This run uses the ASAP7 PDK with modified .lib files. The gates' delay, capacitance and power values were changed, so the results differ from those of the original ASAP7. The other PDK files (.lef, .gds, wire RC) are unchanged.

<file path="src/rtl/alu_pipe.sv">
// alu_pipe: registered ALU with valid/ready handshakes on both sides, NZCV flags,
// and an iterative shift-add multiply on opcode 7.
module alu_pipe #(
    parameter int WIDTH  = 12,
    parameter int MUL_EN = 1
) (
    input  logic             clk,
    input  logic             rst,
    input  logic             in_valid,
    output logic             in_ready,
    input  logic [2:0]       opcode,
    input  logic [WIDTH-1:0] op1,
    input  logic [WIDTH-1:0] op2,
    output logic             out_valid,
    input  logic             out_ready,
    output logic [WIDTH-1:0] result,
    output logic [3:0]       flags
);

    localparam int                CW          = $clog2(WIDTH + 1);
    localparam logic [CW-1:0]     LAST_STEP   = CW'(WIDTH);
    localparam logic [WIDTH-1:0]  SHIFT_LIMIT = WIDTH'(WIDTH);

    typedef enum logic [1:0] {
        IDLE,
        MUL,
        DONE
    } state_t;

    state_t             r_state;
    state_t             w_next_state;

    logic               w_accept;
    logic               w_start_mul;
    logic               w_mul_done;

    logic [WIDTH:0]     w_sum;
    logic [WIDTH:0]     w_diff;
    logic [WIDTH-1:0]   w_alu_res;
    logic               w_alu_c;
    logic               w_alu_v;

    logic [2*WIDTH-1:0] r_acc;
    logic [2*WIDTH-1:0] r_mcand;
    logic [WIDTH-1:0]   r_mplier;
    logic [CW-1:0]      r_cnt;

    logic [WIDTH-1:0]   r_result;
    logic [3:0]         r_flags;

    function automatic logic [3:0] make_flags(input logic [WIDTH-1:0] res,
                                              input logic c,
                                              input logic v);
        return {res[WIDTH-1], (res == '0), c, v};
    endfunction

    assign w_accept    = in_valid & in_ready;
    assign w_start_mul = (MUL_EN != 0) && (opcode == 3'd7);
    assign w_mul_done  = (r_cnt == LAST_STEP);

    assign w_sum  = {1'b0, op1} + {1'b0, op2};
    assign w_diff = {1'b0, op1} - {1'b0, op2};

    always_ff @(posedge clk or posedge rst) begin
        if (rst) begin
            r_state <= IDLE;
        end else begin
            r_state <= w_next_state;
        end
    end

    // A DONE state can hand off its result and take a new bundle in the same cycle.
    always_comb begin
        w_next_state = r_state;
        case (r_state)
            IDLE: begin
                if (w_accept) begin
                    w_next_state = w_start_mul ? MUL : DONE;
                end
            end
            MUL: begin
                if (w_mul_done) begin
                    w_next_state = DONE;
                end
            end
            DONE: begin
                if (w_accept) begin
                    w_next_state = w_start_mul ? MUL : DONE;
                end else if (out_ready) begin
                    w_next_state = IDLE;
                end
            end
            default: begin
                w_next_state = IDLE;
            end
        endcase
    end

    always_comb begin
        in_ready  = (r_state == IDLE) || ((r_state == DONE) && out_ready);
        out_valid = (r_state == DONE);
        result    = r_result;
        flags     = r_flags;
    end

    always_comb begin
        w_alu_res = '0;
        w_alu_c   = 1'b0;
        w_alu_v   = 1'b0;
        case (opcode)
            3'd0: begin
                w_alu_res = w_sum[WIDTH-1:0];
                w_alu_c   = w_sum[WIDTH];
                w_alu_v   = (op1[WIDTH-1] == op2[WIDTH-1]) &&
                            (w_sum[WIDTH-1] != op1[WIDTH-1]);
            end
            3'd1: begin
                w_alu_res = w_diff[WIDTH-1:0];
                w_alu_c   = ~w_diff[WIDTH];
                w_alu_v   = (op1[WIDTH-1] != op2[WIDTH-1]) &&
                            (w_diff[WIDTH-1] != op1[WIDTH-1]);
            end
            3'd2: w_alu_res = op1 & op2;
            3'd3: w_alu_res = op1 | op2;
            3'd4: w_alu_res = op1 ^ op2;
            3'd5: w_alu_res = (op2 >= SHIFT_LIMIT) ? '0 : (op1 << op2);
            3'd6: w_alu_res = (op2 >= SHIFT_LIMIT) ? '0 : (op1 >> op2);
            default: w_alu_res = '0;
        endcase
    end

    // Multiply runs WIDTH shift-add steps, then spends one more cycle registering the product.
    always_ff @(posedge clk or posedge rst) begin
        if (rst) begin
            r_acc    <= '0;
            r_mcand  <= '0;
            r_mplier <= '0;
            r_cnt    <= '0;
            r_result <= '0;
            r_flags  <= '0;
        end else if (w_accept) begin
            if (w_start_mul) begin
                r_mcand  <= {{WIDTH{1'b0}}, op1};
                r_mplier <= op2;
                r_acc    <= '0;
                r_cnt    <= '0;
            end else begin
                r_result <= w_alu_res;
                r_flags  <= make_flags(w_alu_res, w_alu_c, w_alu_v);
            end
        end else if (r_state == MUL) begin
            if (w_mul_done) begin
                r_result <= r_acc[WIDTH-1:0];
                r_flags  <= make_flags(r_acc[WIDTH-1:0], |r_acc[2*WIDTH-1:WIDTH], 1'b0);
            end else begin
                if (r_mplier[0]) begin
                    r_acc <= r_acc + r_mcand;
                end
                r_mcand  <= r_mcand << 1;
                r_mplier <= r_mplier >> 1;
                r_cnt    <= r_cnt + CW'(1);
            end
        end
    end

endmodule
</file>
<file path="config.mk">
export PLATFORM = asap7
export DESIGN_NAME = alu_pipe
export DESIGN_NICKNAME = d
export VERILOG_FILES = /design/src/rtl/alu_pipe.sv
export SDC_FILE = /design/constraint.sdc
export NUM_CORES = 1
export LEC_CHECK = 0
export ABC_AREA = 1
export BUFFER_PORTS_ARGS = -buffer_cell BUFx3_ASAP7_75t_R
export CORE_MARGIN = 1
export CORE_UTILIZATION = 39
export CORNER = TC
export CTS_CLUSTER_DIAMETER = 8
export CTS_CLUSTER_SIZE = 20
export DETAILED_ROUTE_END_ITERATION = 10
export HOLD_SLACK_MARGIN = 5.0
export PLACE_DENSITY = 0.61
export SLEW_MARGIN = 20
export SYNTH_ARGS = -nofsm -noshare
export SYNTH_HDL_FRONTEND = slang
export SYNTH_SLANG_ARGS = --single-unit
export TC_NLDM_LIB_FILES = /design/modified/asap7sc7p5t_AO_RVT_TT_nldm_211120.lib /design/modified/asap7sc7p5t_INVBUF_RVT_TT_nldm_220122.lib /design/modified/asap7sc7p5t_OA_RVT_TT_nldm_211120.lib /design/modified/asap7sc7p5t_SIMPLE_RVT_TT_nldm_211120.lib /design/modified/asap7sc7p5t_SEQ_RVT_TT_nldm_220123.lib
</file>
<file path="constraint.sdc">
# times in ps, capacitances in fF
create_clock -name clk -period 910 [get_ports clk]
set_input_delay 91 -clock clk [delete_from_list [all_inputs] [get_ports clk]]
set_output_delay 91 -clock clk [all_outputs]
set_load 0.5 [all_outputs]
</file>
<file path="asap7_excerpts/config.mk">
# Some lines of asap7/config.mk
# The design's config.mk overrides what is set with ?=.
export DONT_USE_CELLS          = *x1p*_ASAP7* *xp*_ASAP7*
export DONT_USE_CELLS          += SDF* ICG*
export IO_PLACER_H             ?= M4
export IO_PLACER_V             ?= M5
export PLACE_DENSITY ?= 0.60
export MIN_ROUTING_LAYER       ?= M2
export MIN_CLK_ROUTING_LAYER   ?= M4
export MAX_ROUTING_LAYER       ?= M7
</file>
<file path="asap7_excerpts/tech.lef">
# Some lines of asap7/lef/asap7_tech_1x_201209.lef
LAYER M2
  TYPE ROUTING ;
  DIRECTION HORIZONTAL ;
  WIDTH 0.018 ;
  PITCH 0.045 0.036 ;
END M2
LAYER M3
  TYPE ROUTING ;
  DIRECTION VERTICAL ;
  PITCH 0.036 ;
  WIDTH 0.018 ;
END M3
LAYER M4
  TYPE ROUTING ;
  DIRECTION HORIZONTAL ;
  PITCH 0.048 ;
  WIDTH 0.024 ;
END M4
LAYER M5
  TYPE ROUTING ;
  DIRECTION VERTICAL ;
  PITCH 0.048 ;
  WIDTH 0.024 ;
END M5
LAYER M6
  TYPE ROUTING ;
  DIRECTION HORIZONTAL ;
  PITCH 0.064 ;
  WIDTH 0.032 ;
END M6
LAYER M7
  TYPE ROUTING ;
  DIRECTION VERTICAL ;
  PITCH 0.064 ;
  WIDTH 0.032 ;
  TYPE ROUTING ;
  DIRECTION VERTICAL ;
END M7
# Some lines of asap7/lef/asap7sc7p5t_28_R_1x_220121a.lef
SITE asap7sc7p5t
  CLASS CORE ;
  SIZE 0.054 BY 0.270 ;
END asap7sc7p5t
</file>
<file path="asap7_excerpts/setRC.tcl">
# Some lines of asap7/setRC.tcl
# kohm/um and fF/um, for estimates until the routed wires are extracted.
set_layer_rc -layer M2 -resistance 4.62311E-02 -capacitance 1.84542E-01
set_layer_rc -layer M3 -resistance 3.63251E-02 -capacitance 1.53955E-01
set_layer_rc -layer M4 -resistance 2.03083E-02 -capacitance 1.89434E-01
set_layer_rc -layer M5 -resistance 1.93005E-02 -capacitance 1.71593E-01
set_layer_rc -layer M6 -resistance 1.18619E-02 -capacitance 1.76146E-01
set_layer_rc -layer M7 -resistance 1.25311E-02 -capacitance 1.47030E-01
set_wire_rc -signal -resistance 3.23151E-02 -capacitance 1.73323E-01
set_wire_rc -clock -resistance 5.13971E-02 -capacitance 1.44549E-01
</file>
<file path="asap7_excerpts/modified/cells.lib">
/* modified .lib: these are not the original PDK's values */
/* An excerpt, not the whole library; the values are the modified ones that the flow read. Cells:
   for some kinds of gate, the type with the most instances after synthesis (run 1). It also covers
   part of the worst setup path after layout (run 1). Some of that path's arcs have their delay
   table, with only the index points near the path's slews and loads. Where several tables fit an
   arc's edges, the slowest sets its delay; tables that set no delay on this path are left out.
   Further tables are examples, with their first few index points only. All files have the units and
   conditions of the first. Everything else is left out. */
/* /design/modified/asap7sc7p5t_AO_RVT_TT_nldm_211120.lib (modified) */
library (asap7sc7p5t_AO_RVT_TT_nldm_211120) {
  delay_model : table_lookup;
  capacitive_load_unit (1,ff);
  leakage_power_unit : "1pW";
  time_unit : "1ps";
  voltage_unit : "1V";
  nom_voltage : 0.7;
  lu_table_template (delay_template_7x7_x1) {
    variable_1 : input_net_transition;
    variable_2 : total_output_net_capacitance;
  }
  cell (AO21x1_ASAP7_75t_R) {
    area : 0.08748;
    leakage_power () {
      value : 93.4264;
    }
    pin (Y) {
      direction : output;
      function : "(A1 * A2) + (B)";
      max_capacitance : 46.08;
      timing () {
        related_pin : "A1";
        timing_sense : positive_unate;
        timing_type : combinational;
        cell_rise (delay_template_7x7_x1) {
          index_1 ("10, 20");
          index_2 ("2.88, 5.76");
          values ( \
            "31.6036, 44.9623", \
            "34.0045, 47.3681" \
          );
        }
      }
    }
    pin (A1) {
      direction : input;
      capacitance : 0.778435;
      rise_capacitance : 0.778435;
      fall_capacitance : 0.766471;
    }
    pin (A2) {
      direction : input;
      capacitance : 0.798028;
      rise_capacitance : 0.798028;
      fall_capacitance : 0.797454;
    }
    pin (B) {
      direction : input;
      capacitance : 0.799032;
      rise_capacitance : 0.790314;
      fall_capacitance : 0.799032;
    }
  }
}
/* /design/modified/asap7sc7p5t_INVBUF_RVT_TT_nldm_220122.lib (modified) */
library (asap7sc7p5t_INVBUF_RVT_TT_nldm_211120) {
  lu_table_template (delay_template_7x7_x1) {
    variable_1 : input_net_transition;
    variable_2 : total_output_net_capacitance;
  }
  cell (BUFx2_ASAP7_75t_R) {
    area : 0.0729;
    leakage_power () {
      value : 151.433;
    }
    pin (Y) {
      direction : output;
      function : "A";
      max_capacitance : 92.16;
      timing () {
        related_pin : "A";
        timing_sense : positive_unate;
        timing_type : combinational;
        cell_rise (delay_template_7x7_x1) {
          index_1 ("5, 10");
          index_2 ("1.44, 2.88, 5.76");
          values ( \
            "32.7357, 39.1449, 50.6943", \
            "36.172, 42.4465, 54.2075" \
          );
        }
      }
    }
    pin (A) {
      direction : input;
      capacitance : 0.625106;
      rise_capacitance : 0.625106;
      fall_capacitance : 0.625049;
    }
  }
  cell (INVx1_ASAP7_75t_R) {
    area : 0.04374;
    leakage_power () {
      value : 43.485;
    }
    pin (Y) {
      direction : output;
      function : "!A";
      max_capacitance : 46.08;
      timing () {
        related_pin : "A";
        timing_sense : negative_unate;
        timing_type : combinational;
        cell_rise (delay_template_7x7_x1) {
          index_1 ("40, 80");
          index_2 ("1.44, 2.88");
          values ( \
            "35.1876, 48.0014", \
            "47.8096, 65.8592" \
          );
        }
      }
    }
    pin (A) {
      direction : input;
      capacitance : 0.632327;
      rise_capacitance : 0.632327;
      fall_capacitance : 0.63204;
    }
  }
}
/* /design/modified/asap7sc7p5t_OA_RVT_TT_nldm_211120.lib (modified) */
library (asap7sc7p5t_OA_RVT_TT_nldm_211120) {
  lu_table_template (delay_template_7x7_x1) {
    variable_1 : input_net_transition;
    variable_2 : total_output_net_capacitance;
  }
  power_lut_template (power_template_7x7_x1) {
    variable_1 : input_transition_time;
    variable_2 : total_output_net_capacitance;
  }
  cell (OAI21x1_ASAP7_75t_R) {
    area : 0.11664;
    leakage_power () {
      value : 85.4519;
    }
    pin (Y) {
      direction : output;
      function : "(!A1 * !A2) + (!B)";
      max_capacitance : 46.08;
      timing () {
        related_pin : "A1";
        timing_sense : negative_unate;
        timing_type : combinational;
        cell_rise (delay_template_7x7_x1) {
          index_1 ("10, 20");
          index_2 ("0.72, 1.44");
          values ( \
            "12.2041, 15.1688", \
            "15.4451, 18.5637" \
          );
        }
      }
      internal_power () {
        related_pin : "B";
        when : "(!A1 * A2)";
        rise_power (power_template_7x7_x1) {
          index_1 ("5, 10, 20");
          index_2 ("0.72, 1.44");
          values ( \
            "0.20401, 0.206201", \
            "0.198067, 0.202036", \
            "0.195485, 0.196645" \
          );
        }
      }
    }
    pin (A1) {
      direction : input;
      capacitance : 1.40162;
      rise_capacitance : 1.40162;
      fall_capacitance : 1.38228;
    }
    pin (A2) {
      direction : input;
      capacitance : 1.20015;
      rise_capacitance : 1.20015;
      fall_capacitance : 1.20005;
    }
    pin (B) {
      direction : input;
      capacitance : 1.57587;
      rise_capacitance : 1.57317;
      fall_capacitance : 1.57587;
    }
  }
}
/* /design/modified/asap7sc7p5t_SIMPLE_RVT_TT_nldm_211120.lib (modified) */
library (asap7sc7p5t_SIMPLE_RVT_TT_nldm_211120) {
  lu_table_template (delay_template_7x7_x1) {
    variable_1 : input_net_transition;
    variable_2 : total_output_net_capacitance;
  }
  power_lut_template (power_template_7x7_x1) {
    variable_1 : input_transition_time;
    variable_2 : total_output_net_capacitance;
  }
  cell (AND2x2_ASAP7_75t_R) {
    area : 0.08748;
    leakage_power () {
      value : 146.79;
    }
    pin (Y) {
      direction : output;
      function : "(A * B)";
      max_capacitance : 92.16;
      timing () {
        related_pin : "B";
        timing_sense : positive_unate;
        timing_type : combinational;
        cell_fall (delay_template_7x7_x1) {
          index_1 ("10, 20, 40");
          index_2 ("1.44, 2.88");
          values ( \
            "24.0096, 27.619", \
            "28.2721, 31.8581", \
            "35.7658, 39.4763" \
          );
        }
      }
    }
    pin (A) {
      direction : input;
      capacitance : 0.65249;
      rise_capacitance : 0.65249;
      fall_capacitance : 0.634639;
    }
    pin (B) {
      direction : input;
      capacitance : 0.710535;
      rise_capacitance : 0.710134;
      fall_capacitance : 0.710535;
    }
  }
  cell (FAx1_ASAP7_75t_R) {
    area : 0.20412;
    leakage_power () {
      value : 154.898;
    }
    pin (CON) {
      direction : output;
      function : "(!A * !B) + (!A * !CI) + (!B * !CI)";
      max_capacitance : 46.08;
      timing () {
        related_pin : "CI";
        timing_sense : negative_unate;
        timing_type : combinational;
        when : "(A * !B)";
        cell_fall (delay_template_7x7_x1) {
          index_1 ("40, 80, 160");
          index_2 ("0.72, 1.44, 2.88, 5.76");
          values ( \
            "35.1959, 42.7376, 54.9559, 79.0772", \
            "45.9743, 55.7977, 72.0772, 98.7578", \
            "59.5022, 72.9696, 94.4436, 130.63" \
          );
        }
      }
    }
    pin (SN) {
      direction : output;
      function : "(A * B * !CI) + (A * !B * CI) + (!A * B * CI) + (!A * !B * !CI)";
      max_capacitance : 46.08;
    }
    pin (A) {
      direction : input;
      capacitance : 2.61255;
      rise_capacitance : 2.6073;
      fall_capacitance : 2.61255;
    }
    pin (B) {
      direction : input;
      capacitance : 2.8553;
      rise_capacitance : 2.85408;
      fall_capacitance : 2.8553;
    }
    pin (CI) {
      direction : input;
      capacitance : 2.13708;
      rise_capacitance : 2.13399;
      fall_capacitance : 2.13708;
    }
  }
  cell (NAND2x1_ASAP7_75t_R) {
    area : 0.08748;
    leakage_power () {
      value : 94.8849;
    }
    pin (Y) {
      direction : output;
      function : "(!A) + (!B)";
      max_capacitance : 46.08;
      timing () {
        related_pin : "A";
        timing_sense : negative_unate;
        timing_type : combinational;
        cell_fall (delay_template_7x7_x1) {
          index_1 ("20, 40, 80, 160");
          index_2 ("2.88, 5.76");
          values ( \
            "19.1706, 28.1927", \
            "23.4427, 33.4384", \
            "29.6101, 41.6154", \
            "37.5179, 53.3487" \
          );
        }
      }
    }
    pin (A) {
      direction : input;
      capacitance : 1.0892;
      rise_capacitance : 1.0892;
      fall_capacitance : 1.04937;
    }
    pin (B) {
      direction : input;
      capacitance : 1.08936;
      rise_capacitance : 1.08773;
      fall_capacitance : 1.08936;
    }
  }
  cell (NOR2x1_ASAP7_75t_R) {
    area : 0.08748;
    leakage_power () {
      value : 59.0852;
    }
    pin (Y) {
      direction : output;
      function : "(!A * !B)";
      max_capacitance : 46.08;
      timing () {
        related_pin : "A";
        timing_sense : negative_unate;
        timing_type : combinational;
        cell_rise (delay_template_7x7_x1) {
          index_1 ("40, 80, 160, 320");
          index_2 ("0.72, 1.44, 2.88, 5.76");
          values ( \
            "16.7342, 20.6124, 27.3509, 39.1046", \
            "20.8504, 25.9927, 34.468, 48.3573", \
            "25.2769, 32.434, 43.7216, 61.7229", \
            "29.8446, 39.6717, 55.2448, 79.5158" \
          );
        }
      }
      internal_power () {
        related_pin : "B";
        rise_power (power_template_7x7_x1) {
          index_1 ("5, 10, 20");
          index_2 ("0.72, 1.44, 2.88");
          values ( \
            "0.182465, 0.186041, 0.18861", \
            "0.17668, 0.182182, 0.183709", \
            "0.172708, 0.17564, 0.178898" \
          );
        }
      }
    }
    pin (A) {
      direction : input;
      capacitance : 1.38188;
      rise_capacitance : 1.32997;
      fall_capacitance : 1.38188;
    }
    pin (B) {
      direction : input;
      capacitance : 1.40371;
      rise_capacitance : 1.40371;
      fall_capacitance : 1.4003;
    }
  }
  cell (OR3x1_ASAP7_75t_R) {
    area : 0.08748;
    leakage_power () {
      value : 82.9807;
    }
    pin (Y) {
      direction : output;
      function : "(A) + (B) + (C)";
      max_capacitance : 46.08;
      timing () {
        related_pin : "A";
        timing_sense : positive_unate;
        timing_type : combinational;
        cell_rise (delay_template_7x7_x1) {
          index_1 ("5, 10, 20");
          index_2 ("0.72, 1.44, 2.88");
          values ( \
            "15.4335, 18.9834, 25.7296", \
            "17.3773, 20.9205, 27.6774", \
            "20.7123, 24.2641, 31.0284" \
          );
        }
      }
    }
    pin (A) {
      direction : input;
      capacitance : 0.792622;
      rise_capacitance : 0.792622;
      fall_capacitance : 0.789812;
    }
    pin (B) {
      direction : input;
      capacitance : 0.741103;
      rise_capacitance : 0.725936;
      fall_capacitance : 0.741103;
    }
    pin (C) {
      direction : input;
      capacitance : 0.741486;
      rise_capacitance : 0.724904;
      fall_capacitance : 0.741486;
    }
  }
  cell (TIEHIx1_ASAP7_75t_R) {
    area : 0.04374;
    leakage_power () {
      value : 0.964516;
    }
    pin (H) {
      direction : output;
      function : "1";
    }
  }
  cell (XOR2x2_ASAP7_75t_R) {
    area : 0.16038;
    leakage_power () {
      value : 141.184;
    }
    pin (Y) {
      direction : output;
      function : "(A * !B) + (!A * B)";
      max_capacitance : 92.16;
      timing () {
        related_pin : "A";
        timing_sense : positive_unate;
        timing_type : combinational;
        when : "!B";
        cell_rise (delay_template_7x7_x1) {
          index_1 ("5, 10, 20");
          index_2 ("1.44, 2.88");
          values ( \
            "37.6276, 44.0091", \
            "39.5981, 45.9752", \
            "43.2518, 49.5991" \
          );
        }
      }
    }
    pin (A) {
      direction : input;
      capacitance : 1.105;
      rise_capacitance : 1.00698;
      fall_capacitance : 1.105;
    }
    pin (B) {
      direction : input;
      capacitance : 1.16644;
      rise_capacitance : 1.16644;
      fall_capacitance : 1.1572;
    }
  }
}
/* /design/modified/asap7sc7p5t_SEQ_RVT_TT_nldm_220123.lib (modified) */
library (asap7sc7p5t_SEQ_RVT_TT_nldm_220123) {
  lu_table_template (delay_template_7x7) {
    variable_1 : input_net_transition;
    variable_2 : total_output_net_capacitance;
  }
  power_lut_template (passive_power_template_7x1) {
    variable_1 : input_transition_time;
  }
  cell (DFFASRHQNx1_ASAP7_75t_R) {
    area : 0.37908;
    leakage_power () {
      value : 155.82;
    }
    pin (QN) {
      direction : output;
      function : "IQN";
      max_capacitance : 46.08;
      timing () {
        related_pin : "CLK";
        timing_sense : non_unate;
        timing_type : rising_edge;
        cell_fall (delay_template_7x7) {
          index_1 ("20, 40, 80, 160");
          index_2 ("1.44, 2.88, 5.76");
          values ( \
            "101.779, 116.413, 138.038", \
            "110.9, 125.538, 147.169", \
            "124.131, 138.773, 160.411", \
            "142.2, 156.821, 178.459" \
          );
        }
      }
    }
    pin (CLK) {
      direction : input;
      capacitance : 0.513818;
      rise_capacitance : 0.513818;
      fall_capacitance : 0.511817;
      internal_power () {
        when : "(!D * !RESETN * !SETN * !QN)";
        rise_power (passive_power_template_7x1) {
          index_1 ("5, 10, 20");
          values ( \
            "0.19492, 0.192799, 0.189236" \
          );
        }
      }
    }
    pin (D) {
      direction : input;
      capacitance : 0.623464;
      rise_capacitance : 0.623464;
      fall_capacitance : 0.620218;
    }
    pin (RESETN) {
      direction : input;
      capacitance : 0.821167;
      rise_capacitance : 0.821167;
      fall_capacitance : 0.81843;
    }
    pin (SETN) {
      direction : input;
      capacitance : 1.19819;
      rise_capacitance : 1.19574;
      fall_capacitance : 1.19819;
    }
    ff (IQN,IQNN) {
      clear : "!SETN";
      clocked_on : "CLK";
      next_state : "!D";
      preset : "!RESETN";
    }
  }
}
</file>
(results with the modified .lib)
# Word level (Yosys, flattened, before mapping)
# Index checks and enable logic that the tools add are counted.
[totals] regBits=82 out_inout_bits=18
[classes] n_bitwise=5 n_reduce_logical=16 eq_ne=20 addsub=4 shifts=2 order_cmp=1 muxes=36
[op_table] cell="$mux 24" n=9
[op_table] cell="$mux 12" n=10
[op_table] cell="$pmux 12 s7" n=1
[op_table] cell="$mux 4" n=8
[op_table] cell="$add 24x24->24" n=1
[op_table] cell="$logic_not 12->1" n=2
[op_table] cell="$add 12x12->13" n=1
[op_table] cell="$sub 12x12->13" n=1
[op_table] cell="$and 12x12->12" n=1
[op_table] cell="$eq 3x3->1 const B" n=4
[op_table] cell="$ge 12x4->1 const B" n=1
[op_table] cell="$or 12x12->12" n=1
[op_table] cell="$reduce_or 12->1" n=1
[op_table] cell="$shl 12x12->12" n=1
[op_table] cell="$shr 12x12->12" n=1
[op_table] cell="$xor 12x12->12" n=1
[op_table] cell="$mux 2" n=5
[op_table] cell="$reduce_and 3->1" n=3
[op_table] cell="$ne 2x2->1 const B" n=4
[op_table] cell="$eq 3x2->1 const B" n=2
[op_table] cell="$pmux 2 s3" n=1
[op_table] cell="$reduce_bool 2->1" n=3
[op_table] cell="$add 4x1->4 const B" n=1
[op_table] cell="$eq 4x4->1 const B" n=1
[op_table] cell="other kinds (15)" n=20

# Logic depth before layout (Yosys ltp)
# Gate-level depths: netlist (run 1).
[depth] word_depth=6 depth_mapped=19 depth_no_buf=17

# Worst setup path after synthesis (run 1)
# Ideal clock, no wire load.
[synth_timing] path_type="input to register" startpoint="input op2[0]" endpoint="register r_flags[2] (netlist: flags[2])" stages=19 arrival_ps=701.1 setup_slack_ps=163.5 setup_ps=45.4 t_required_ps=864.6 path_cell_list="BUFx6f > INVx2 > BUFx4f > NOR2x1 > FAx1 > INVx1 > FAx1 > INVx1 > OR3x1 > NOR2x1 > OAI21x1 > NAND2x1 > NOR2x1 > OAI21x1 > OA21x2 > NAND2x1 > NOR3x1 > NAND2x1 > AOI21x1"
[synth_between] elab_chain_len=6
[synth_rtl] item="start: declaration" line_no="13" rtl="input logic [WIDTH-1:0] op2,"
[synth_rtl] item="$ge 12x4->1 (tied with other cells)" line_no="126, 127"
[synth_rtl] item="$mux 12, on equally long branches" line_no="127, 126"
[synth_rtl] item="$pmux 12 s7 (*)" line_no="110" rtl="case (opcode)"
[synth_rtl] item="$logic_not 12->1 (*)" line_no="54" rtl="return {res[WIDTH-1], (res == '0), c, v};"
[synth_rtl] item="$mux 4 (*)" line_no="142" rtl="if (w_start_mul) begin"
[synth_rtl] item="$mux 4 (*)" line_no="141" rtl="end else if (w_accept) begin"
[synth_rtl] item="end signal: assignment" line_no="149" rtl="r_flags <= make_flags(w_alu_res, w_alu_c, w_alu_v);"
[synth_rtl] item="end signal: assignment" line_no="154" rtl="r_flags <= make_flags(r_acc[WIDTH-1:0], |r_acc[2*WIDTH-1:WIDTH], 1'b0);"
[synth_rtl] item="end: declaration" line_no="49" rtl="logic [3:0] r_flags;"
# Mark *: on every way between the ends. The rest lies on a longest branch, timed or not. The select of a mux whose other input is x is not followed.
# A chain may end at the register's enable or synchronous reset.

# Worst setup path after layout (run 1)
[layout_timing] startpoint="register r_acc[0]" endpoint="register r_acc[23]"
[layout_between] elab_chain_len=5
[layout_rtl] item="start: declaration" line_no="43" rtl="logic [2*WIDTH-1:0] r_acc;"
[layout_rtl] item="start signal: assignment" line_no="157" rtl="r_acc <= r_acc + r_mcand;"
[layout_rtl] item="$add 24x24->24" line_no="157"
[layout_rtl] item="$mux 24" line_no="156" rtl="if (r_mplier[0]) begin"
[layout_rtl] item="$mux 24" line_no="152" rtl="if (w_mul_done) begin"
[layout_rtl] item="$mux 24" line_no="151" rtl="end else if (r_state == MUL) begin"
[layout_rtl] item="$mux 24" line_no="141"
# No other way between the ends. The select of a mux whose other input is x is not followed.

# The excerpt's cells in the synthesized netlist (run 1)
[synth_cells_by_type] cell_type="INVx1" n=122 total_area_um2=5.336
[synth_cells_by_type] cell_type="NOR2x1" n=120 total_area_um2=10.498
[synth_cells_by_type] cell_type="NAND2x1" n=105 total_area_um2=9.185
[synth_cells_by_type] cell_type="AO21x1" n=104 total_area_um2=9.098
[synth_cells_by_type] cell_type="OAI21x1" n=88 total_area_um2=10.264
[synth_cells_by_type] cell_type="DFFASRHQNx1" n=81 total_area_um2=30.705
[synth_cells_by_type] cell_type="AND2x2" n=66 total_area_um2=5.774
[synth_cells_by_type] cell_type="BUFx2" n=19 total_area_um2=1.385
[synth_cells_by_type] cell_type="XOR2x2" n=17 total_area_um2=2.726
[synth_cells_by_type] cell_type="OR3x1" n=10 total_area_um2=0.875
[synth_cells_by_type] cell_type="FAx1" n=5 total_area_um2=1.021
[synth_cells_by_type] cell_type="TIEHIx1" n=1 total_area_um2=0.044
[synth_cells_by_type] cell_type="other types (34)" n=302 total_area_um2=37.646
[synth_cells_by_type] cell_type="total" n=1040 total_area_um2=124.557

# Cell delays on the worst setup path of the routed design (run 1)
# Extracted parasitics: loads include the wires, and delays are computed at the effective capacitance, not at the whole load.
[layout_path_start] path_type="register to register" launch_clock_arrival_ps=146.9
[layout_arcs] cell_type="DFFASRHQNx1" arc="CLK -> QN" edges="rise -> fall" wire_delay_in_ps=0.0 input_slew_ps=61.0 load_fF=2.60 arc_delay_ps=129.6 t_out_ps=276.5
[layout_arcs] cell_type="INVx1" arc="A -> Y" edges="fall -> rise" wire_delay_in_ps=0.1 input_slew_ps=58.9 load_fF=2.12 arc_delay_ps=48.3 t_out_ps=324.8
[layout_arcs] cell_type="NAND2x1" arc="A -> Y" edges="rise -> fall" wire_delay_in_ps=0.2 input_slew_ps=57.2 load_fF=3.17 arc_delay_ps=27.1 t_out_ps=352.1
[layout_arcs] cell_type="FAx1" arc="CI -> CON" edges="fall -> rise" wire_delay_in_ps=0.3 input_slew_ps=42.5 load_fF=4.23 arc_delay_ps=83.8 t_out_ps=436.1
[layout_arcs] cell_type="FAx1" arc="CI -> CON" edges="rise -> fall" wire_delay_in_ps=0.9 input_slew_ps=142.4 load_fF=2.57 arc_delay_ps=85.2 t_out_ps=522.2
[layout_arcs] cell_type="NOR2x1" arc="A -> Y" edges="fall -> rise" wire_delay_in_ps=0.1 input_slew_ps=102.1 load_fF=1.54 arc_delay_ps=28.4 t_out_ps=550.6
[layout_arcs] cell_type="OA21x2" arc="A1 -> Y" edges="rise -> rise" wire_delay_in_ps=0.1 input_slew_ps=31.2 load_fF=2.20 arc_delay_ps=31.8 t_out_ps=582.5
[layout_arcs] cell_type="AO21x1" arc="A1 -> Y" edges="rise -> rise" wire_delay_in_ps=0.2 input_slew_ps=16.4 load_fF=4.17 arc_delay_ps=38.7 t_out_ps=621.3
[layout_arcs] cell_type="AOI21x1" arc="A2 -> Y" edges="rise -> fall" wire_delay_in_ps=1.0 input_slew_ps=48.8 load_fF=3.72 arc_delay_ps=29.8 t_out_ps=652.1
[layout_arcs] cell_type="OAI21x1" arc="A2 -> Y" edges="fall -> rise" wire_delay_in_ps=0.5 input_slew_ps=39.3 load_fF=3.77 arc_delay_ps=32.0 t_out_ps=684.6
[layout_arcs] cell_type="AOI21x1" arc="A2 -> Y" edges="rise -> fall" wire_delay_in_ps=0.5 input_slew_ps=44.7 load_fF=2.80 arc_delay_ps=25.7 t_out_ps=710.8
[layout_arcs] cell_type="OAI21x1" arc="A2 -> Y" edges="fall -> rise" wire_delay_in_ps=0.4 input_slew_ps=32.0 load_fF=5.65 arc_delay_ps=37.6 t_out_ps=748.8
[layout_arcs] cell_type="AOI21x1" arc="A2 -> Y" edges="rise -> fall" wire_delay_in_ps=0.9 input_slew_ps=60.5 load_fF=2.49 arc_delay_ps=27.0 t_out_ps=776.7
[layout_arcs] cell_type="AND2x2" arc="B -> Y" edges="fall -> fall" wire_delay_in_ps=0.4 input_slew_ps=32.8 load_fF=1.46 arc_delay_ps=33.1 t_out_ps=810.2
[layout_arcs] cell_type="OAI21x1" arc="A1 -> Y" edges="fall -> rise" wire_delay_in_ps=0.1 input_slew_ps=12.2 load_fF=0.87 arc_delay_ps=13.5 t_out_ps=823.8
[layout_capture] arrival_ps=823.9 t_required_ps=1027.8 setup_slack_ps=203.9

(results with the modified .lib)
==> reports/metrics.cfg, run 1 <==
[cells_and_area]
nNetsFinal=1187
fin_util_pct=43.2
num_antenna_cells=0
layout_commonest_cell=NOR2x1
final_cell_mix=NOR2x1, INVx1, NAND2x1, AO21x1, OAI21x1
final_area_sq_um=135
drive_gt1_share_pct=25.0
syn2layout_area_growth_pct=8.54

[sta]
finalHoldViolCount=0
tightest_slew_ps=243
fin_skew_ps=11.4
worst_slack_ps=204
slew_headroom_pct=23.9
post-route-period-util_pct=77.6
rsz0062_at_grt=false
fmax_mhz=1420
fin_setup_tns_ps=0
post-route-min-period_ps=706
setup_viol=0
drv_slew=0

[detailed_routing]
vias_per_cell=7.20
antenna_left=0
num_vias=9265
drt_pass1_iterations=3
routed_wl_um=2870
post_drt_wl_per_cell_um=2.23
drt_iter0_markers=190
drc=0

[placed_design]
port_buffers=48
dp_slack_ps=157
gp_congestion=0.580
hpwl_um=2280
place_area_sq_um=132

[cts]
clock_latency_ps=147
h-tree-depth=3
cts_buffers=9
max-clock-path-buffers=2
root_buffer=BUFx4
cts_setup_buffers=0
post_cts_resized=0
ctsHoldBuffers=11
cts_tree=done
numClockSinks=81
cts.clk_slew.worst_paths_ps=61

[critical_path]
crit_type=reg2reg
path_max_fanout=4
worst-endpoint-required_ps=1028
cp.arrival_ps=824
endpoint_kind=flop
startpoint_type=flop

[floorplan]
rows=65
die_h_um=19.9
die_area_sq_um=395
ios=49
coreArea_sq_um=313
start_util_pct=39.8
dieWidth_um=19.9

[power_and_ir_drop]
powerDensity_nw_per_um2=4360
p_sw_share_pct=57.8
power.share.combinational_pct=60.4
p_sw_mw=0.341
clockPowerShare_pct=12.1
p_seq_share_pct=27.5
ir_worst_vdd_mv=1.55
intPower_mw=0.248
leakage_nw=78.6

[global_route]
grt_use_total_pct=9.10
grt_max_degree=43
grt_pass1_vias=8403
grt.overflow.total=0
grt_pass1_wl_um=4480

[yosys]
synth_area_sq_um=125
synth_cell_types=46
ys.flop_type=DFFASRHQNx1
ys_ff_latch=81
avgSynthCellArea_sq_um=0.120
yosysSeqAreaShare_pct=24.7
yosysWarnings=1
async_flop_share_pct=100
synthCells=1040

[min_path]
hold_path.class=in2reg

[run_status]
status=complete, no violations

[flow_run]
drv_cap=0

==> power groups by stage <==
stage	logic (mW)	registers, mW	clock network, mW
6_report	0.356	0.162	0.0715
4_1_cts	0.354	0.162	0.0733
3_3_place_gp	0.350	0.164	0
2_1_floorplan	0.307	0.157	0
3_5_place_dp	0.352	0.165	0
5_1_grt	0.376	0.165	0.0762
==> stage by stage <==
step | power (mW) | hold WS (ps) | instances
after global placement | 0.514 | 90.3 | 1256
after detailed placement | 0.516 | 90.9 | 1256
after global routing | 0.618 | 6.55 | 1286
after floorplan | 0.464 | 87.4 | 1120
after CTS | 0.589 | 7.42 | 1283
final | 0.589 | 19.0 | 1286
==> synth_stat cells, types with 7 or more instances <==
| library cell | number | area share (%) |
|---|---|---|
| AND2x2 | 66 | 4.6 |
| AND3x1 | 17 | 1.2 |
| AO21x1 | 104 | 7.3 |
| AO22x1 | 15 | 1.6 |
| AO32x1 | 11 | 1.0 |
| AOI21x1 | 40 | 3.7 |
| BUFx2 | 19 | 1.1 |
| BUFx3 | 13 | 0.91 |
| BUFx4f | 8 | 0.75 |
| BUFx6f | 7 | 0.82 |
| DFFASRHQNx1 | 81 | 25 |
| INVx1 | 122 | 4.3 |
| INVx2 | 14 | 0.66 |
| NAND2x1 | 105 | 7.4 |
| NAND2x2 | 9 | 1.1 |
| NAND3x1 | 33 | 4.2 |
| NOR2x1 | 120 | 8.4 |
| NOR2x2 | 8 | 0.94 |
| OA211x2 | 15 | 1.4 |
| OA21x2 | 42 | 3.4 |
| OAI21x1 | 88 | 8.2 |
| OAI22x1 | 15 | 1.8 |
| OR2x2 | 7 | 0.49 |
| OR3x1 | 10 | 0.70 |
| XNOR2x2 | 9 | 1.2 |
| XOR2x2 | 17 | 2.2 |
==> routing by layer <==
layer | vias to the layer above | global-route usage, % | wire, um
M3 | 444 | 17.7 | 1380
M5 | 0 | 1.34 | 39
M7 | - | 0 | 0
M1 | 3580 | - | -
M2 | 5201 | 22.8 | 1190
M6 | 0 | 0 | 0
M4 | 40 | 2.32 | 268
==> critical path, cell delays in order (launching register included) <==
cell and delay (ps):
DFFASRHQNx1 130, INVx1 48, NAND2x1 27, FAx1 84, FAx1 85, NOR2x1 28, OA21x2 32, AO21x1 39
AOI21x1 30, OAI21x1 32, AOI21x1 26, OAI21x1 38, AOI21x1 27, AND2x2 33, OAI21x1 14
==> flip-flops by register name (all words and copies together), names as in the netlist <==
register and count:
r_state 2, r_mcand 24, r_acc 24, r_cnt 4
flags 3, r_mplier 12, result 12
==> cell families (layout without fill, tap and decap cells) <==
logic type               after synthesis  after routing  share of synthesized area (%)
AO/OA/AOI/OAI                        345            345                           30.5
XOR/XNOR                              26             26                           3.35
adder cells (fa/ha/maj)                6              6                          0.925
buffers and inverters                192            228                           9.52
flip-flops                            81             81                           24.7
other                                  1             81                         0.0351
AND/OR/NAND/NOR                      389            389                           31.0
==> final timing paths <==
check / to / from / slack [ps] / depth (start not counted)
min in group asynchronous: r_mplier[11] / rst / 44 / 4
max in group asynchronous: r_mcand[20] / rst / 662 / 5
max: r_acc[23] / r_acc[0] / 204 / 14
min: r_mplier[7] / op2[7] / 19 / 3
min reg2reg: result[0] / result[0] / 87 / 1
max reg2reg: r_acc[23] / r_acc[0] / 204 / 14
==> layout make-up <==
class	count	area, sq um
clock inverter	6	1.05
multi-input combinational	766	82.0
fill	1684	178
tie	81	3.54
timing repair buffer	71	6.27
tap	130	3.79
clock buffer	10	1.24
sequential	81	30.7
inverter	141	6.65
(Power assumes the default switching activity.)
==> inputs of run 2 (changes only) <==
==> constraint.sdc (replaced) <==
# times in ps, capacitances in fF
create_clock -name clk -period 670 [get_ports clk]
set_input_delay 67 -clock clk [delete_from_list [all_inputs] [get_ports clk]]
set_output_delay 67 -clock clk [all_outputs]
set_load 0.5 [all_outputs]
(results with the modified .lib)
==> run 2 against run 1 <==
  * Die area stayed put
  * Clock skew increased by 0.13 ps
  * Utilization increased by 0.48 points
  * First-iteration DRC count up 15%
  * Wire length fell by 0.84%
  * Maximum frequency increased by 7.6%
  * Sequential share of layout area decreased by 0.25 points
  * Via count grew 0.60%
  * Clock-buffer cell count decreased by 1
  * Worst hold slack got worse by 5.1 ps
  * Sequential power up 36%
==> reports/metrics.cfg, run 2 (synthesis results as in run 1) <==
[run_status]
status=complete, no violations

[critical_path]
crit_path_top_delay_cell=DFFASRHQNx1
path_buf_inv=2
cp.arrival_ps=766
slowest_delay_ps=122
endpoint_kind=flop
path_cells=INVx2, NAND2x1, FAx1, BUFx3, AO21x1, OAI21x1, OAI21x1, NAND2x1, AO21x1, OAI21x1, NAND3x1, NAND2x1, XNOR2x2, OAI22x1
crit_family=compound AO/OA/AOI/OAI gates
startpoint_type=flop
crit_type=reg2reg
path_max_fanout=4
worst-endpoint-required_ps=780

[placed_design]
place_area_sq_um=133
dp_slack_ps=15.1
port_buffers=48
hpwl_um=2320
gp_congestion=0.598

[cts]
cts_buffers=9
cts.clk_slew.worst_paths_ps=56
root_buffer=BUFx4
cts_tree=done
clock_latency_ps=144
h-tree-depth=3
max-clock-path-buffers=2
numClockSinks=81

[global_route]
grt.overflow.total=0
grt_pass1_wl_um=4410
grt_pass1_vias=8339
grt_max_degree=43
grt_use_total_pct=8.90

[detailed_routing]
vias_per_cell=7.15
drc=0
drt_pass1_iterations=4
post_drt_wl_per_cell_um=2.18
antenna_left=0
num_vias=9321
routed_wl_um=2850
drt_iter0_markers=218

[min_path]
hold_path.class=in2reg

[sta]
finalHoldViolCount=0
slew_headroom_pct=25.2
fmax_mhz=1520
tightest_slew_ps=239
drv_slew=0
post-route-min-period_ps=656
fin_skew_ps=11.5
post-route-period-util_pct=97.9
setup_viol=0
worst_slack_ps=13.9
fin_setup_tns_ps=0
rsz0062_at_grt=false

[cells_and_area]
final_area_sq_um=137
nNetsFinal=1205
reg_top3=r_acc x24, r_mcand x24
layout_commonest_cell=NOR2x1
final_cell_mix=NOR2x1, INVx1, NAND2x1, AO21x1, OAI21x1
drive_gt1_share_pct=26.4
syn2layout_area_growth_pct=9.74
num_antenna_cells=0

[flow_run]
drv_cap=0

[floorplan]
coreArea_sq_um=313
rows=65
start_util_pct=39.8
dieWidth_um=19.9
die_h_um=19.9
die_area_sq_um=395
ios=49

[power_and_ir_drop]
leakage_nw=81.2
powerDensity_nw_per_um2=5800
ir_worst_vdd_mv=2.56

[run 2: cell count changes in the layout (fill, tap and decap cells not counted), moves of 2 or more]
cell / before / now
INVx1: 119 / 117
BUFx6f: 2 / 5
BUFx2: 12 / 17
BUFx3: 56 / 67
[run 2: final cells by class]
type	count	area, sq um
clock inverters	7	1.15
clock buffers	9	0.919
repair buffers	89	7.83
fillers	1651	176
inverters	141	6.74
multi-input cells	766	82.0
tie cells	81	3.54
flip-flops and latches	81	30.7
well taps	130	3.79
[run 2: worst register-to-register path: cells and delay by family, from the launching register on]
family	cells	stage delay, ps
xor+xnor	1	66
buf+inv	2	108
flops	1	122
simple gates	4	91
fa+ha+maj	1	83
compound gates	6	156
[run 2: final timing paths]
kind | startpoint | endpoint | slack [ps] | depth (start not counted)
max | r_acc[0] | r_acc[14] | 14 | 14
min | op2[5] | r_mplier[5] | 14 | 4
max reg2reg | r_acc[0] | r_acc[14] | 14 | 14
min reg2reg | flags[1] | flags[1] | 89 | 1
max in group asynchronous | rst | r_mcand[10] | 439 | 5
min in group asynchronous | rst | r_mplier[8] | 28 | 4
[run 2: repair_timing]
action	CTS	global route
endpoints found under the setup margin	0	3
endpoints found under the hold margin	53	0
hold buffers	17	0
setup buffers	0	2
resized for setup	0	1
[run 2: per-stage QoR]
stage	std cells	hold slack [ps]	util [%]	total power, mW
after global placement	1269	91.1	42.6	0.703
after floorplan	1120	77.7	-	0.631
after detailed placement	1269	91.6	42.6	0.706
final	1304	13.9	43.7	0.793
after global routing	1304	7.58	43.7	0.831
after CTS	1302	10.3	43.6	0.796
[run 2: per-layer routing]
metal	vias to the layer above	global-route usage, %	routed length (um)
M7	-	0	0
M6	0	0	0
M5	0	1.15	35
M4	30	1.89	232
M3	423	17.5	1370
M2	5252	22.7	1210
M1	3616	-	-
[run 2: where the power goes]
group | leakage [nW] | internal (mW) | switching, mW
Sequential | 6.86 | 0.148 | 0.0721
Clock | 2.04 | 0.0250 | 0.0637
Combinational | 72.3 | 0.157 | 0.327
==> inputs of run 3 (changes only) <==
--- a/config.mk
+++ b/config.mk
@@ -10,9 +10,11 @@
 export CORE_MARGIN = 1
 export CORE_UTILIZATION = 39
 export CORNER = TC
+export CTS_BUF_LIST = BUFx8_ASAP7_75t_R
 export CTS_CLUSTER_DIAMETER = 8
 export CTS_CLUSTER_SIZE = 20
 export DETAILED_ROUTE_END_ITERATION = 10
+export GPL_ROUTABILITY_DRIVEN = 0
 export HOLD_SLACK_MARGIN = 5.0
 export PLACE_DENSITY = 0.61
 export SLEW_MARGIN = 20
(results with the modified .lib)
==> run 3 against run 2 <==
  * Combinational power about the same
  * Sequential cell count is the same
  * Power up 2.4%
  * Maximum frequency up 0.34%
  * Worst hold slack lost 4.4 ps
  * Critical endpoint unchanged
  * Sequential power is essentially flat
  * Clock skew down 3.3 ps
  * Largest power group unchanged
  * Critical path type unchanged
  * Register-to-register slack better by 2 ps
  * Clock power up 22%
==> reports/metrics.cfg, run 3 (synthesis results as in run 1) <==
[floorplan]
ios=49
die_area_sq_um=395
coreArea_sq_um=313
dieWidth_um=19.9
start_util_pct=39.8
die_h_um=19.9
rows=65

[sta]
fin_setup_tns_ps=0
finalHoldViolCount=0
post-route-min-period_ps=654
rsz0062_at_grt=false
post-route-period-util_pct=97.6
drv_slew=0
tightest_slew_ps=241
slew_headroom_pct=24.6
holdWs_ps=9.49
setup_viol=0
fmax_mhz=1530
fin_skew_ps=8.18

[cts]
cts.clk_slew.worst_paths_ps=39
h-tree-depth=3
numClockSinks=81
cts_tree=done
max-clock-path-buffers=2
cts_buffers=9
root_buffer=BUFx8
clock_latency_ps=120

[detailed_routing]
num_vias=9294
vias_per_cell=7.20
post_drt_wl_per_cell_um=2.21
drt_iter0_markers=162
antenna_left=0
routed_wl_um=2850
drt_pass1_iterations=4
drc=0

[cells_and_area]
num_antenna_cells=0
layout_commonest_cell=NOR2x1
reg_top3=r_acc x24, r_mcand x24
nNetsFinal=1192
syn2layout_area_growth_pct=9.50
regArea_sq_um=30.7
multi_input_area_sq_um=82.0
final_cell_mix=NOR2x1, INVx1, NAND2x1, AO21x1, OAI21x1
fin_util_pct=43.6
final.fill_count=1649
drive_gt1_share_pct=25.6

[critical_path]
crit_type=reg2reg
path_max_fanout=4
cp.arrival_ps=738
endpoint_kind=flop
startpoint_type=flop
worst-endpoint-required_ps=754

[placed_design]
port_buffers=48
hpwl_um=2320

[power_and_ir_drop]
powerDensity_nw_per_um2=5950
total_power_mw=0.812
ir_worst_vdd_mv=2.56
leakage_nw=81.4

[min_path]
hold_path.class=in2reg

[global_route]
grt_use_total_pct=8.90
grt.overflow.total=0
grt_pass1_wl_um=4400
grt_max_degree=43
grt_pass1_vias=8270

[run_status]
status=complete, no violations

[flow_run]
drv_cap=0

-- run 3: layer usage --
layer	global-route usage, %	vias up	wire length [um]
M1	-	3591	-
M2	22.7	5238	1230
M3	17.5	430	1350
M4	1.88	35	231
M5	1.17	0	37
M6	0	0	0
M7	0	-	0
-- run 3: report_power, final --
part	internal (mW)	switching (mW)
registers	0.149	0.0722
clock network	0.0417	0.0666
logic	0.156	0.327
-- run 3: worst paths after layout --
check                               to  startpoint  slack (ps)  cells after the start
setup / recovery             r_acc[14]    r_acc[0]          16                     14
hold reg to reg               flags[1]    flags[1]          88                      1
setup reg to reg             r_acc[14]    r_acc[0]          16                     14
hold / removal                flags[1]     op2[11]           9                      4
max in group asynchronous    result[3]         rst         453                      4
min in group asynchronous  r_mplier[8]         rst          15                      3
-- run 3: final cells by class --
class	instances	share of cell area, %
repair buffers	76	5.05
tie cells	81	2.60
multi-input cells	766	60.1
flip-flops and latches	81	22.5
clock inverters	7	0.844
clock buffers	9	1.15
inverters	141	4.94
well taps	130	2.78
-- run 3: per-stage QoR --
step,std cells,instance area (sq um),setup slack (ps)
global placement,1269,133,26.8
global route,1291,136,4.06
detailed placement,1269,133,15.1
finish,1291,136,16.1
CTS,1289,136,16.2
floorplan,1120,128,12.2
-- run 3: what timing repair did --
item / 4_1_cts / 5_1_grt
setup buffers: 0 / 2
hold buffers: 4 / 0
endpoints found under the hold margin: 43 / 0
resized for setup: 0 / 1
setup endpoints to repair: 0 / 3
-- run 3: worst max-delay path, stage by stage, from the launching register on --
cell	delay (ps)
DFFASRHQNx1	115
INVx2	33
NAND2x1	25
FAx1	83
BUFx3	75
AO21x1	29
OAI21x1	18
OAI21x1	23
NAND2x1	18
AO21x1	37
OAI21x1	31
NAND3x1	25
NAND2x1	23
XNOR2x2	65
OAI22x1	17
